<file path="src/rtl/uart_pkg.sv">
// Shared UART definitions for the AXIS<->UART bridge transmitter and receiver.
// Holds the frame state encoding, parity mode constants and the bit-period helper.
// Both directions import this package so that they always agree on the frame format.
package uart_pkg;

  typedef enum logic [2:0] {
    IDLE,
    START,
    DATA,
    PARITY,
    STOP1,
    STOP2
  } uart_state_t;

  localparam int PAR_NONE = 0;
  localparam int PAR_ODD  = 1;
  localparam int PAR_EVEN = 2;

  // Clock cycles per line bit, truncated; clk_mhz is in MHz, rate in bit/s.
  function automatic int cycles_per_bit(input int clk_mhz, input int rate);
    return (clk_mhz * 1000000) / rate;
  endfunction

endpackage

</file>
<file path="src/rtl/uart_baud_cnt.sv">
// Bit-period counter: counts enabled cycles and pulses done on the last cycle of each bit.
// Latency: done is combinational from the count; the count wraps to 0 on done or clr.
// Backpressure: none; en simply freezes the count.
// Ports: clk/rst_n (async active-low), en (count this cycle), clr (restart at 0),
//        done (high while enabled in cycle CPB-1 of the current bit).
module uart_baud_cnt #(
  parameter int CPB = 10
) (
  input  logic clk,
  input  logic rst_n,
  input  logic en,
  input  logic clr,
  output logic done
);

  localparam int W = (CPB > 2) ? $clog2(CPB) : 1;
  localparam logic [W-1:0] LAST = W'(CPB - 1);

  logic [W-1:0] cnt;

  assign done = en && (cnt == LAST);

  always_ff @(posedge clk or negedge rst_n) begin
    if (!rst_n) begin
      cnt <= '0;
    end else if (clr || done) begin
      cnt <= '0;
    end else if (en) begin
      cnt <= cnt + 1'b1;
    end
  end

endmodule

</file>
<file path="src/rtl/axis_to_uart_tx.sv">
// AXI-Stream slave to UART TX serialiser: start, BIT_PER_WORD data bits LSB first, optional parity, 1-2 stops.
// Latency: TX falls the cycle after the accepting handshake; a frame lasts (1+BPW+P+S)*CPB cycles.
// Backpressure: tready only in IDLE; with UART_TX_SKID_EN a one-word holding register gives back-to-back frames.
// Ports: aclk, aresetn (async active-low), tdata[7:0] (only [BIT_PER_WORD-1:0] sent), tvalid, tready, TX (idle high).
// Build option: define UART_TX_SKID_EN to add the holding register; tready then means "holding register empty".
module axis_to_uart_tx
  import uart_pkg::*;
#(
  parameter int CLK_FREQ      = 100,
  parameter int BIT_RATE      = 115200,
  parameter int BIT_PER_WORD  = 8,
  parameter int PARITY_BIT    = 0,
  parameter int STOP_BITS_NUM = 1
) (
  input  logic       aclk,
  input  logic       aresetn,
  input  logic [7:0] tdata,
  input  logic       tvalid,
  output logic       tready,
  output logic       TX
);

  localparam int CPB = cycles_per_bit(CLK_FREQ, BIT_RATE);

  if (BIT_PER_WORD < 5 || BIT_PER_WORD > 8) begin : g_bad_bpw
    $error("axis_to_uart_tx: BIT_PER_WORD must be 5..8");
  end
  if (PARITY_BIT < 0 || PARITY_BIT > 2) begin : g_bad_par
    $error("axis_to_uart_tx: PARITY_BIT must be 0..2");
  end
  if (STOP_BITS_NUM < 1 || STOP_BITS_NUM > 2) begin : g_bad_stop
    $error("axis_to_uart_tx: STOP_BITS_NUM must be 1 or 2");
  end
  if (CPB < 2) begin : g_bad_cpb
    $error("axis_to_uart_tx: clock too slow for bit rate (CPB < 2)");
  end

  uart_state_t             state;
  logic [BIT_PER_WORD-1:0] shreg;
  logic                    par_bit;
  logic [2:0]              bit_idx;
  logic                    tx_q;
  logic                    rdy_q;

  logic                    done;
  logic                    xfer;
  logic                    frame_end;
  logic                    start;
  logic                    rdy_nxt;
  logic [BIT_PER_WORD-1:0] start_word;
  logic                    unused_tdata;

  assign unused_tdata = ^tdata;

  function automatic logic par_of(input logic [BIT_PER_WORD-1:0] w);
    return (PARITY_BIT == PAR_ODD) ? ~^w : ^w;
  endfunction

  assign xfer      = tvalid && rdy_q;
  assign frame_end = done && ((state == STOP2) || (state == STOP1 && STOP_BITS_NUM == 1));

`ifdef UART_TX_SKID_EN
  logic [BIT_PER_WORD-1:0] hold;
  logic                    hold_vld;
  logic                    hold_vld_nxt;
  logic                    can_start;
  logic                    take_direct;
  logic                    hold_fill;

  always_comb begin
    can_start    = (state == IDLE) || frame_end;
    // An accepted word bypasses the holding register only when the line is free and nothing is queued.
    take_direct  = can_start && !hold_vld && xfer;
    hold_fill    = xfer && !take_direct;
    start        = can_start && (hold_vld || xfer);
    start_word   = hold_vld ? hold : tdata[BIT_PER_WORD-1:0];
    hold_vld_nxt = hold_fill ? 1'b1 : (can_start ? 1'b0 : hold_vld);
    rdy_nxt      = !hold_vld_nxt;
  end

  always_ff @(posedge aclk or negedge aresetn) begin
    if (!aresetn) begin
      hold     <= '0;
      hold_vld <= 1'b0;
    end else begin
      hold_vld <= hold_vld_nxt;
      if (hold_fill) begin
        hold <= tdata[BIT_PER_WORD-1:0];
      end
    end
  end
`else
  always_comb begin
    start      = (state == IDLE) && xfer;
    start_word = tdata[BIT_PER_WORD-1:0];
    // Ready again in the idle cycle that follows the last stop bit.
    rdy_nxt    = ((state == IDLE) && !xfer) || frame_end;
  end
`endif

  uart_baud_cnt #(.CPB(CPB)) u_baud (
    .clk   (aclk),
    .rst_n (aresetn),
    .en    (state != IDLE),
    .clr   (start),
    .done  (done)
  );

  always_ff @(posedge aclk or negedge aresetn) begin
    if (!aresetn) begin
      state   <= IDLE;
      tx_q    <= 1'b1;
      rdy_q   <= 1'b0;
      shreg   <= '0;
      par_bit <= 1'b0;
      bit_idx <= '0;
    end else begin
      rdy_q <= rdy_nxt;
      if (start) begin
        state   <= START;
        tx_q    <= 1'b0;
        shreg   <= start_word;
        par_bit <= par_of(start_word);
        bit_idx <= '0;
      end else if (done) begin
        case (state)
          START: begin
            state <= DATA;
            tx_q  <= shreg[0];
            shreg <= shreg >> 1;
          end
          DATA: begin
            if (bit_idx == 3'(BIT_PER_WORD - 1)) begin
              bit_idx <= '0;
              if (PARITY_BIT != PAR_NONE) begin
                state <= PARITY;
                tx_q  <= par_bit;
              end else begin
                state <= STOP1;
                tx_q  <= 1'b1;
              end
            end else begin
              bit_idx <= bit_idx + 3'd1;
              tx_q    <= shreg[0];
              shreg   <= shreg >> 1;
            end
          end
          PARITY: begin
            state <= STOP1;
            tx_q  <= 1'b1;
          end
          STOP1: begin
            state <= (STOP_BITS_NUM == 2) ? STOP2 : IDLE;
            tx_q  <= 1'b1;
          end
          default: begin
            state <= IDLE;
            tx_q  <= 1'b1;
          end
        endcase
      end
    end
  end

  assign TX     = tx_q;
  assign tready = rdy_q;

endmodule
</file>
<file path="config.mk">
export PLATFORM = asap7
export DESIGN_NAME = axis_to_uart_tx
export DESIGN_NICKNAME = d
export VERILOG_FILES = /design/src/rtl/uart_pkg.sv /design/src/rtl/uart_baud_cnt.sv /design/src/rtl/axis_to_uart_tx.sv
export SDC_FILE = /design/constraint.sdc
export NUM_CORES = 1
export LEC_CHECK = 0
export ABC_AREA = 1
export BUFFER_PORTS_ARGS = -buffer_cell BUFx4_ASAP7_75t_R
export CORE_AREA = 2 2 11.4 11.6
export CORNER = TC
export CTS_CLUSTER_SIZE = 30
export DETAILED_ROUTE_END_ITERATION = 10
export DIE_AREA = 0 0 13.4 13.6
export GPL_ROUTABILITY_DRIVEN = 1
export PLACE_DENSITY = 0.5
export SYNTH_ARGS = -nofsm -noshare
export SYNTH_HDL_FRONTEND = slang
export SYNTH_SLANG_ARGS = --single-unit
</file>
<file path="constraint.sdc">
# times in ps, capacitances in fF
create_clock -name aclk -period 410 [get_ports aclk]
set_input_delay 61.5 -clock aclk [delete_from_list [all_inputs] [get_ports aclk]]
set_output_delay 61.5 -clock aclk [all_outputs]
set_load 1 [all_outputs]
</file>
### Yosys cells after proc, flatten, opt, wreduce, memory -nomap -nowiden

Cells that the tools add are included.
Widths: inputs -> output; s select.

* register bits after elaboration: 26
* latch bits: 0
* RAM bits: 0
* ROM bits: 0
* input bits: 11
* output and inout bits: 2
* logic and storage cells: 53
* memories kept: 0

* $add $sub $neg: 2
* $mul: 0
* divide/modulo/power cells: 0
* $lt $le $gt $ge: 0
* eq/ne operators: 9
* shift operators: 0
* mux-type cells: 18
* bitwise gates (word level): 0
* reductions and logical operators: 18

Operators with widths (count)
* $mux 8: 3
* $mux 3: 7
* $mux 10: 2
* $pmux 8 s2: 1
* $add 10x1->10 const B: 1
* $eq 10x10->1 const B: 1
* $eq 3x3->1 const B: 3
* $pmux 3 s3: 1
* $eq 3x2->1 const B: 2
* $ne 3x2->1 const B: 2
* $reduce_bool 2->1: 3
* $reduce_bool 3->1: 2
* $logic_and 1x1->1: 5
* $reduce_and 2->1: 2
* $add 3x1->3 const B: 1
* $eq 3x1->1 const B: 1
* $logic_not 3->1: 1
* $logic_or 1x1->1: 3
* $mux 1: 3
* $reduce_and 3->1: 1
* $pmux 1 s2: 1
* $logic_not 1->1: 1

### Depth between registers and ports, before layout

Gate-level depths: netlist (run 1).

* depth in word-level cells: 5
* gate-level depth with buffers: 8
* gate-level depth less buffers: 8

### Cells and area by module

Synthesis (run 1) repeated with hierarchy kept, for this count alone.

* cells, all modules: 205
* area total of the unflattened synthesis: 26.973 um^2

Modules (own cells, without submodules)
* axis_to_uart_tx: instances 1, cells an instance 126, area each 16.650 um^2, sequential area each 6.065 um^2
* uart_baud_cnt: instances 1, cells an instance 79, area each 10.323 um^2, sequential area each 3.791 um^2

### Worst setup path after synthesis (run 1)

OpenSTA, ideal clock, no wires.

* path type: reg2reg
* start point: reg state[2]
* end point: reg shreg[2]
* data arrival time: 245.6 ps
* required time: 388.6 ps
* path slack: 142.9 ps
* stages on the path, launching flop included: 8
* path buffers: 0
* period minus slack after synthesis: 267.1 ps
* path through: DFFASRHQNx1 NAND2x2 NOR2x2 NAND2x2 NAND2x2 NAND3x2 NOR2x1 NOR2x2

* cells in the longest elaborated chain, start to end: 4
* elaborated cells between the ends (all ways): 13
* classes of those cells: eq/ne: 3; mux: 3; reduce/logical: 7

RTL lines
* start: declaration: RTL line axis_to_uart_tx.sv:38 `uart_state_t state;`
* start signal: assignment: RTL line axis_to_uart_tx.sv:153 `state <= (STOP_BITS_NUM == 2) ? STOP2 : IDLE;`
* $eq 3x2->1, or another cell as far along: RTL line axis_to_uart_tx.sv:126 `case (state)`
* $pmux 8 s2, or another cell as far along: RTL line axis_to_uart_tx.sv:126
* $mux 8, or another cell as far along: RTL line axis_to_uart_tx.sv:125 `end else if (done) begin`
* $mux 8 or $reduce_and 3->1 (tied branches)
* end signal: assignment: RTL line axis_to_uart_tx.sv:122 `shreg <= start_word;`
* end signal: assignment: RTL line axis_to_uart_tx.sv:130 `shreg <= shreg >> 1;`
* end signal: assignment: RTL line axis_to_uart_tx.sv:145 `shreg <= shreg >> 1;`
* end: declaration: RTL line axis_to_uart_tx.sv:39 `logic [BIT_PER_WORD-1:0] shreg;`

Several ways; a longest one is shown, not always the timed one. The select of a mux whose other input is x is not followed.
A chain may end at the register's enable or synchronous reset.

### Worst setup path in the final report (run 1)

* start point: reg state[2]
* end point: reg shreg[5]

Same word-level chain as after synthesis.

==> results of run 1 <==
==> registers in the layout, indices dropped and copies added, names as in the netlist <==
name        flops
TX              1
bit_idx         3
state           3
u_baud.cnt     10
tready          1
shreg           8
==> layout make-up <==
type / count / area (um^2) / share of cell area
Clock buffer: 4 / 0.3937 / 0.01311
Multi-Input combinational cell: 128 / 13.97 / 0.4653
Sequential cell: 26 / 9.856 / 0.3283
Timing Repair Buffer: 12 / 1.225 / 0.04080
Tap cell: 68 / 1.983 / 0.06605
Tie cell: 26 / 1.137 / 0.03788
Inverter: 30 / 1.458 / 0.04857
==> worst register-to-register path: cells and delay by family, from the launching register on <==
family                 cells  stage delay [ps]
AO/OA/AOI/OAI              2               95
flip-flops                 1               86
buffers and inverters      1               16
AND/OR/NAND/NOR            4              128
==> power by group through the flow <==
stage / Sequential [uW] / Combinational [uW] / Clock (uW)
6_report: 126 / 220 / 39.3
5_1_grt: 128 / 234 / 42.7
4_1_cts: 126 / 222 / 41.0
3_5_place_dp: 129 / 222 / 0
3_3_place_gp: 129 / 222 / 0
2_1_floorplan: 127 / 198 / 0
==> kinds of logic after synthesis <==
| group | Yosys count | synth area share |
|---|---|---|
| AOI/OAI and AO/OA | 42 | 0.1787 |
| xor gates and xnor gates | 2 | 0.01256 |
| buffers and inverters | 32 | 0.06564 |
| DFF | 26 | 0.3858 |
| other | 1 | 0.001712 |
| and+or+nand+nor | 84 | 0.3556 |
==> metrics by stage <==
stage	std cells	worst slack [ps]	area [um^2]
detailed placement	290	92.87	29.63
finish	294	86.00	30.02
floorplan	212	142.9	26.64
global route	294	72.41	30.02
CTS	294	88.62	30.02
global placement	290	97.23	29.63
==> cell usage after synthesis, types with 4 or more instances <==
library cell	count	share of area
OAI21x1_ASAP7_75t_R	10	0.046
AND2x2_ASAP7_75t_R	7	0.024
AO21x1_ASAP7_75t_R	10	0.034
OA21x2_ASAP7_75t_R	7	0.028
NOR3x1_ASAP7_75t_R	5	0.031
NOR2x2_ASAP7_75t_R	9	0.051
NOR2x1_ASAP7_75t_R	28	0.096
NAND2x1_ASAP7_75t_R	20	0.068
INVx1_ASAP7_75t_R	26	0.045
NAND2x2_ASAP7_75t_R	5	0.029
AOI21x1_ASAP7_75t_R	13	0.059
NAND3x1_ASAP7_75t_R	4	0.025
DFFASRHQNx1_ASAP7_75t_R	26	0.39
==> layer usage <==
layer / vias to the layer above / share of wire / global-route usage
M7: - / 0 / 0
M6: 0 / 0 / 0
M5: 0 / 0.016 / 0.004744
M4: 8 / 0.037 / 0.01022
M3: 28 / 0.47 / 0.05765
M2: 875 / 0.47 / 0.07799
M1: 636 / - / -
==> final timing paths <==
check | end | slack [ps]
worst max-delay path | shreg[5] | 86
worst min-delay path | shreg[7] | 10
worst max register to register | shreg[5] | 86
worst min register to register | bit_idx[2] | 55
max in group asynchronous | TX | 359
min in group aclk | shreg[7] | 28
==> results.txt, run 1 <==
----------------------------------------------------
[Status]
  Result of the run ... finished clean

[Timing]
  Maximum clock frequency ... 3086 MHz
  Worst-margin pin slew ... 156.2 ps
  Final worst clock skew ... 5.714 ps
  Count of final hold-check violations ... 0
  Final TNS setup ... 0 ps
  Worst-case hold slack ... 10.05 ps
  Unrepaired setup endpoints after global routing ... false
  Final setup viols ... 0
  Headroom to the max-slew limit ... 0.5120
  Number of pins with negative max-slew slack in the final report ... 0
  Final period utilization ... 0.7902
  Final critical delay including setup and external delays ... 324.0 ps

[Floorplan]
  Area of the core ... 85.76 um^2
  Die area ... 182.2 um^2
  Initial cell density of the core ... 0.2979
  Number of standard-cell rows in the floorplan ... 34
  Die Y ... 13.60 um
  Die extent in x ... 13.40 um
  I/O pins ... 13

[Cells and area]
  Fraction of layout cells with a size suffix above 1 ... 0.2345
  Inserted Diodes ... 0
  Leading cell types in the layout, fill and taps excluded ... NOR2x1_ASAP7_75t_R (28), DFFASRHQNx1_ASAP7_75t_R (26), TIEHIx1_ASAP7_75t_R (26), INVx1_ASAP7_75t_R (26), NAND2x1_ASAP7_75t_R (20)
  Most common cell after layout, fill and taps aside ... NOR2x1_ASAP7_75t_R
  Number of nets at the end of the flow ... 238
  Final standard cell utilization of the core ... 0.3501
  Relative area change from synthesis to final layout ... 17.52%
  Fillcell total ... 446

[Logic synthesis]
  Post-synth cell types ... 25
  Yosys warns ... 1
  Synthesized instance count ... 187
  Average instance area after synthesis ... 0.1366 um^2
  Number of flip-flops and latches in the synthesized netlist ... 26
  Share of synthesized registers carrying an async set or reset ... 1.000
  Register area share after synthesis ... 0.3858
  Ys flop type ... DFFASRHQNx1_ASAP7_75t_R
  Synthesized area ... 25.54 um^2

[Pwr]
  Cell Pwr Density ... 12820 nW/um^2
  Portion of total power attributed to the clock network ... 0.102
  Combinational share of power ... 0.571
  Internal portion of total power ... 202.9 uW
  Net Sw Power ... 181.9 uW
  Maximum vdd drop ... 0.002301 V
  Reg power frac ... 0.327
  Leakage component of the power ... 0.02008 uW
  Net switching share of the total power ... 0.4727
  Overall power after layout ... 384.8 uW

[Global routing]
  Final global-route overflow total ... 0
  Total track usage ... 0.03109
  Global-route wire length before repair ... 741 um
  Largest net degree at the start of global routing ... 27
  Vias in the first global route ... 1498

[Route]
  Number of design rule violations left after detail routing ... 0
  Detailed-route wire length ... 432 um
  M2 wire length ... 205 um
  M4 WL ... 16 um
  M3 Wirelength ... 203 um
  Post-DR vias/cell ... 5.262
  Vias after detailed routing ... 1547
  Drt pass-1 iters ... 2
  Initial DRC Count ... 25
  Antenna Violating Nets Remaining ... 0
  Routed WL per cell ... 1.469 um

[Clock tree]
  Total of hold buffers inserted after clock tree synthesis ... 0
  TritonCTS clock tree ... done
  Clock buffers created by TritonCTS ... 3
  Clk sinks ... 26
  Clock insertion delay at the later pin of the skew report ... 53 ps
  # Post-CTS Setup Buffers ... 0
  Post-cts resize count ... 0
  H-tree levels ... 1
  Clock-pin transition on the worst setup and hold timing paths ... 47 ps
  Max Root-Sink Buffers ... 2
  CTS root buffer ... BUFx2_ASAP7_75t_R

[Setup path]
  Critical path data arrival time ... 375 ps
  R2R Path Start ... state[2]
  Critical path capture point type ... register
  Cell family with most CP delay ... simple AND/OR/NAND/NOR gates
  Worst setup path startpoint ... state[2]
  Register-to-Register Path Depth ... 7
  CP Class ... reg2reg
  Endpoint required time on the critical path ... 461 ps
  Slowest Stage Delay on Critical Path ... 86 ps
  Critical-path maximum fanout ... 15
  Crit-path slowest cell ... DFFASRHQNx1_ASAP7_75t_R
  Buffers and inverters on the worst path ... 1
  Cell seen most often among critical-path stages ... NOR2x2_ASAP7_75t_R
  Element type at the critical path start ... register
  Cell depth of the worst setup path ... 7
  Cells along the critical path ... NAND2x2 > NOR2x2 > AND2x4 > INVx8 > OAI21x1 > AOI21x1 > NOR2x2

[Placement]
  Port Buffer Count ... 12
  Estimated wirelength of the detail-placed design ... 331.9 um
  Final weighted congestion in routability-driven placement ... 0.5242

[Worst hold path]
  Worst hold path class ... in2async

[Job]
  MaxCap Viol Count ... 0

----------------------------------------------------
No activity file was read; power rests on OpenSTA's default activity.
==> run 2, diff against run 1 <==
- PLACE_DENSITY: 0.5 -> 0.51
- clock period: 410 -> 292 ps (I/O delays scaled with it)
==> results.txt, run 2 (same netlist as run 1, synthesis figures left out) <==
----------------------------------------------------
[Status]
  Result of the run ... finished clean

[Clock tree]
  Clk sinks ... 26
  Clock buffers created by TritonCTS ... 3
  CTS root buffer ... BUFx2_ASAP7_75t_R
  Clock-pin transition on the worst setup and hold timing paths ... 46 ps
  Max Root-Sink Buffers ... 2
  H-tree levels ... 1
  Clock insertion delay at the later pin of the skew report ... 52 ps
  Post-cts resize count ... 0
  TritonCTS clock tree ... done

[Route]
  Vias after detailed routing ... 1622
  Routed WL per cell ... 1.469 um
  Drt pass-1 iters ... 2
  Detailed-route wire length ... 445 um
  Antenna Violating Nets Remaining ... 0
  Post-DR vias/cell ... 5.353
  Number of design rule violations left after detail routing ... 0
  Initial DRC Count ... 37

[Worst hold path]
  Worst hold path class ... in2async

[Setup path]
  Cell depth of the worst setup path ... 8
  End of the worst register-to-register path ... shreg[2]
  Critical-path maximum fanout ... 12
  Cell family with most CP delay ... simple AND/OR/NAND/NOR gates
  Crit-path slowest cell ... DFFASRHQNx1_ASAP7_75t_R
  Slowest Stage Delay on Critical Path ... 77 ps
  Element type at the critical path start ... register
  Buffers and inverters on the worst path ... 2
  Cells along the critical path ... NAND2x2 > NOR2x2 > AND2x4 > INVx8 > OAI21x1 > BUFx6f > AOI21x1 > NOR2x2
  Timing endpoint of the critical path ... shreg[2]
  Critical path data arrival time ... 327 ps
  CP Class ... reg2reg
  Cell seen most often among critical-path stages ... NOR2x2_ASAP7_75t_R
  Worst reg-to-reg setup slack ... 17 ps
  R2R Path Start ... state[0]
  Worst setup path startpoint ... state[0]
  Critical path capture point type ... register
  Endpoint required time on the critical path ... 344 ps
  Register-to-Register Path Depth ... 8

[Timing]
  Number of pins with negative max-slew slack in the final report ... 0
  Final critical delay including setup and external delays ... 275.1 ps
  Final setup viols ... 0
  Count of final hold-check violations ... 0
  Final worst clock skew ... 5.889 ps
  Maximum clock frequency ... 3636 MHz
  Headroom to the max-slew limit ... 0.7682
  Final period utilization ... 0.9420
  Final TNS setup ... 0 ps
  Unrepaired setup endpoints after global routing ... false
  Worst-margin pin slew ... 74.18 ps

[Placement]
  Port Buffer Count ... 12
  Estimated wirelength of the detail-placed design ... 340.3 um
  Final weighted congestion in routability-driven placement ... 0.5257
  Placed inst area ... 30.38 um^2

[Cells and area]
  Most common cell after layout, fill and taps aside ... NOR2x1_ASAP7_75t_R
  Registers with the most flip-flops ... u_baud.cnt: 10 flops, shreg: 8 flops
  Number of flip-flops in the largest register ... 10
  Top register by number of flip-flops ... u_baud.cnt
  Fillcell total ... 437
  Fraction of layout cells with a size suffix above 1 ... 0.2638
  Relative area change from synthesis to final layout ... 20.43%
  Inserted Diodes ... 0
  Area of the multi-input gates ... 13.97 um^2
  Design Area, Final ... 30.76 um^2
  Sequential cell area ... 9.856 um^2
  Number of nets at the end of the flow ... 248
  Leading cell types in the layout, fill and taps excluded ... NOR2x1_ASAP7_75t_R (28), DFFASRHQNx1_ASAP7_75t_R (26), TIEHIx1_ASAP7_75t_R (26), INVx1_ASAP7_75t_R (26), NAND2x1_ASAP7_75t_R (20)

[Floorplan]
  Die area ... 182.2 um^2
  Area of the core ... 85.76 um^2
  I/O pins ... 13
  Die extent in x ... 13.40 um
  Initial cell density of the core ... 0.2979
  Number of standard-cell rows in the floorplan ... 34
  Die Y ... 13.60 um

[Pwr]
  Cell Pwr Density ... 17840 nW/um^2
  Overall power after layout ... 548.9 uW
  Leakage component of the power ... 0.02159 uW
  Maximum vdd drop ... 0.004107 V

[Job]
  MaxCap Viol Count ... 0

[Global routing]
  Largest net degree at the start of global routing ... 27
  Total track usage ... 0.03156
  Final global-route overflow total ... 0
  Global-route wire length before repair ... 748 um
  Vias in the first global route ... 1621

----------------------------------------------------
run 2: changes by cell type in the layout (fill, tap and decap cells not counted), sizes merged:
cell	delta
BUF	+9
run 2: worst register-to-register path: stages (launching register included):
cell	delay, ps
DFFASRHQNx1_ASAP7_75t_R	77
NAND2x2_ASAP7_75t_R	30
NOR2x2_ASAP7_75t_R	29
AND2x4_ASAP7_75t_R	39
INVx8_ASAP7_75t_R	15
OAI21x1_ASAP7_75t_R	20
BUFx6f_ASAP7_75t_R	29
AOI21x1_ASAP7_75t_R	24
NOR2x2_ASAP7_75t_R	13
run 2: routing by layer:
metal,wire [um],vias up,GRT usage
M5,13,0,0.01129
M4,19,7,0.005435
M3,211,45,0.06167
M1,-,655,-
M2,201,915,0.07449
M7,0,-,0
M6,0,0,0
run 2: where the power goes:
group          switching [uW]  internal, uW
Sequential               31.1           143
Clock                    32.1          10.8
Combinational             195           136
Total                     258           290
run 2: worst min path at each step:
stage                    end  slack (ps)  cells past startpoint       start
6_report       u_baud.cnt[0]          10                      2     aresetn
5_1_grt             state[2]          10                      2     aresetn
4_1_cts             state[2]          11                      2     aresetn
3_5_place_dp      bit_idx[2]          59                      1  bit_idx[2]
3_3_place_gp      bit_idx[2]          59                      1  bit_idx[2]
2_1_floorplan             TX          17                      0     aresetn
run 2: repair_timing:
action,4_1_cts,5_1_grt
setup buffers,0,1
endpoints found under the hold margin,25,0
setup endpoints to repair,0,7
hold buffers,1,0
run 2: stage by stage:
stage | util | setup WS (ps) | hold slack (ps) | std cells
2_1_floorplan | - | 24.94 | 17.13 | 212
3_3_place_gp | 0.3543 | 17.44 | 59.45 | 298
3_5_place_dp | 0.3543 | 12.59 | 59.30 | 298
4_1_cts | 0.3577 | 8.022 | 10.61 | 302
5_1_grt | 0.3587 | 1.203 | 9.773 | 303
6_report | 0.3587 | 16.95 | 10.37 | 303
run 2: cell type report:
cell class | count | area share
multi-input combinational | 128 | 0.4540
sequential | 26 | 0.3204
inverter | 30 | 0.04739
tie | 26 | 0.03697
tap | 68 | 0.06445
timing repair buffer | 22 | 0.06967
clock buffer | 3 | 0.007109
==> run 3, diff against run 2 <==
- clock period: 292 -> 250 ps (I/O delays scaled with it)
==> results.txt, run 3 (same netlist as run 1, synthesis figures left out) <==
----------------------------------------------------
[Status]
  Result of the run ... finished with violations
  Violations in the final reports ... negative setup slack

[Cells and area]
  Inserted Diodes ... 0
  Fraction of layout cells with a size suffix above 1 ... 0.3688
  Top register by number of flip-flops ... u_baud.cnt
  Registers with the most flip-flops ... u_baud.cnt: 10 flops, shreg: 8 flops
  Post-layout instance count excluding filler cells ... 331
  Fillcell total ... 452
  Sequential cell area ... 9.856 um^2
  Number of flip-flops in the largest register ... 10
  Design Area, Final ... 34.10 um^2
  Relative area change from synthesis to final layout ... 33.51%
  Final standard cell utilization of the core ... 0.3977
  Area of the multi-input gates ... 14.27 um^2
  Leading cell types in the layout, fill and taps excluded ... DFFASRHQNx1_ASAP7_75t_R (26), TIEHIx1_ASAP7_75t_R (26), NOR2x1_ASAP7_75t_R (26), BUFx3_ASAP7_75t_R (26), INVx1_ASAP7_75t_R (24)
  Number of nets at the end of the flow ... 275

[Setup path]
  Critical-path maximum fanout ... 8
  Critical path capture point type ... register
  Endpoint required time on the critical path ... 301 ps
  Worst setup path startpoint ... state[0]
  CP Class ... reg2reg
  Element type at the critical path start ... register
  R2R Path Start ... state[0]
  Critical path data arrival time ... 306 ps

[Route]
  Post-DR vias/cell ... 5.091
  Drt pass-1 iters ... 3
  Vias after detailed routing ... 1685
  Detailed-route wire length ... 453 um
  Number of design rule violations left after detail routing ... 0
  Routed WL per cell ... 1.369 um
  Initial DRC Count ... 25
  Antenna Violating Nets Remaining ... 0

[Clock tree]
  Clk sinks ... 26
  H-tree levels ... 1
  CTS root buffer ... BUFx2_ASAP7_75t_R
  Clock-pin transition on the worst setup and hold timing paths ... 46 ps
  Max Root-Sink Buffers ... 2
  Clock buffers created by TritonCTS ... 3
  Clock insertion delay at the later pin of the skew report ... 52 ps
  TritonCTS clock tree ... done

[Placement]
  Port Buffer Count ... 12
  Placed inst area ... 32.25 um^2
  Final weighted congestion in routability-driven placement ... 0.5403
  Estimated wirelength of the detail-placed design ... 353.7 um
  Number of placed cells counting well taps ... 318

[Global routing]
  Total track usage ... 0.03220
  Largest net degree at the start of global routing ... 27
  Vias in the first global route ... 1633
  Final global-route overflow total ... 0
  Global-route wire length before repair ... 767 um

[Floorplan]
  Die area ... 182.2 um^2
  Area of the core ... 85.76 um^2
  Initial cell density of the core ... 0.2979
  I/O pins ... 13
  Die extent in x ... 13.40 um
  Number of standard-cell rows in the floorplan ... 34
  Die Y ... 13.60 um

[Pwr]
  Overall power after layout ... 736.3 uW
  Cell Pwr Density ... 21590 nW/um^2
  Maximum vdd drop ... 0.006126 V
  Leakage component of the power ... 0.02799 uW

[Timing]
  Worst-margin pin slew ... 68.17 ps
  Maximum clock frequency ... 3928 MHz
  Post-layout worst setup margin ... -4.601 ps
  Count of final hold-check violations ... 0
  Headroom to the max-slew limit ... 0.7870
  Unrepaired setup endpoints after global routing ... true
  Final setup viols ... 6
  Final critical delay including setup and external delays ... 254.6 ps
  Number of pins with negative max-slew slack in the final report ... 0
  Final period utilization ... 1.018
  Final worst clock skew ... 4.969 ps

[Worst hold path]
  Worst hold path class ... in2async

[Job]
  MaxCap Viol Count ... 0

----------------------------------------------------
==> run 3: cell types whose count changed in the layout (fill, tap and decap cells not counted), sizes merged <==
cell,previous run,this run
BUF,25,53
==> run 3: power breakdown <==
group	switching (uW)	leakage [uW]	internal [uW]	total (uW)
Clock	38.5	0.000443	25.9	64.4
Sequential	32.0	0.00413	167	199
Combinational	252	0.0234	221	472
==> run 3: stage by stage <==
step	hold slack, ps	setup TNS, ps	setup slack [ps]
2_1_floorplan	10.83	-166.5	-15.38
3_3_place_gp	53.11	-31.77	-4.485
3_5_place_dp	53.27	-41.13	-6.373
4_1_cts	0.9243	-25.59	-6.534
5_1_grt	12.98	-122.8	-12.18
6_report	16.67	-16.63	-4.601
==> run 3: path summary, 6_finish.rpt <==
| kind | to | slack [ps] | cells after the start |
|---|---|---|---|
| hold reg to reg | bit_idx[2] | 55 | 1 |
| setup reg to reg | shreg[4] | -5 | 9 |
| setup / recovery | shreg[4] | -5 | 9 |
| hold / removal | bit_idx[0] | 17 | 3 |
| max in group asynchronous | TX | 186 | 3 |
| min in group aclk | shreg[7] | 22 | 4 |
==> run 3: layer usage <==
metal	up-vias	part of all wire	global-route usage	wire length (um)
M7	-	0	0	0
M3	29	0.47	0.06435	215
M2	937	0.46	0.07480	207
M6	0	0	0	0
M1	710	-	-	-
M4	9	0.038	0.01000	17
M5	0	0.026	0.006325	12
==> run 3: critical path, cell delays in order, from the launching register on <==
cell and delay, ps:
DFFASRHQNx1_ASAP7_75t_R 77, NAND2x2_ASAP7_75t_R 25, NOR2x2_ASAP7_75t_R 18, BUFx6f_ASAP7_75t_R 23, AND2x4_ASAP7_75t_R 23, INVx8_ASAP7_75t_R 10, OAI21x1_ASAP7_75t_R 16, BUFx6f_ASAP7_75t_R 26
AOI21x1_ASAP7_75t_R 20, NOR2x2_ASAP7_75t_R 11
==> run 3: cell type report <==
class	instances	area share
tie cells	26	0.03335
inverters	30	0.04361
repair buffers	49	0.1458
flip-flops and latches	26	0.2890
multi-input cells	128	0.4186
well taps	68	0.05814
clock buffers	4	0.01154
==> run 3: repair_timing <==
| action | 4_1_cts | 5_1_grt |
|---|---|---|
| setup buffers | 3 | 3 |
| hold buffers | 1 | 2 |
| pin swaps | 12 | 21 |
| endpoints found under the setup margin | 14 | 21 |
| gates resized for setup | 8 | 7 |
| endpoints found under the hold margin | 26 | 4 |
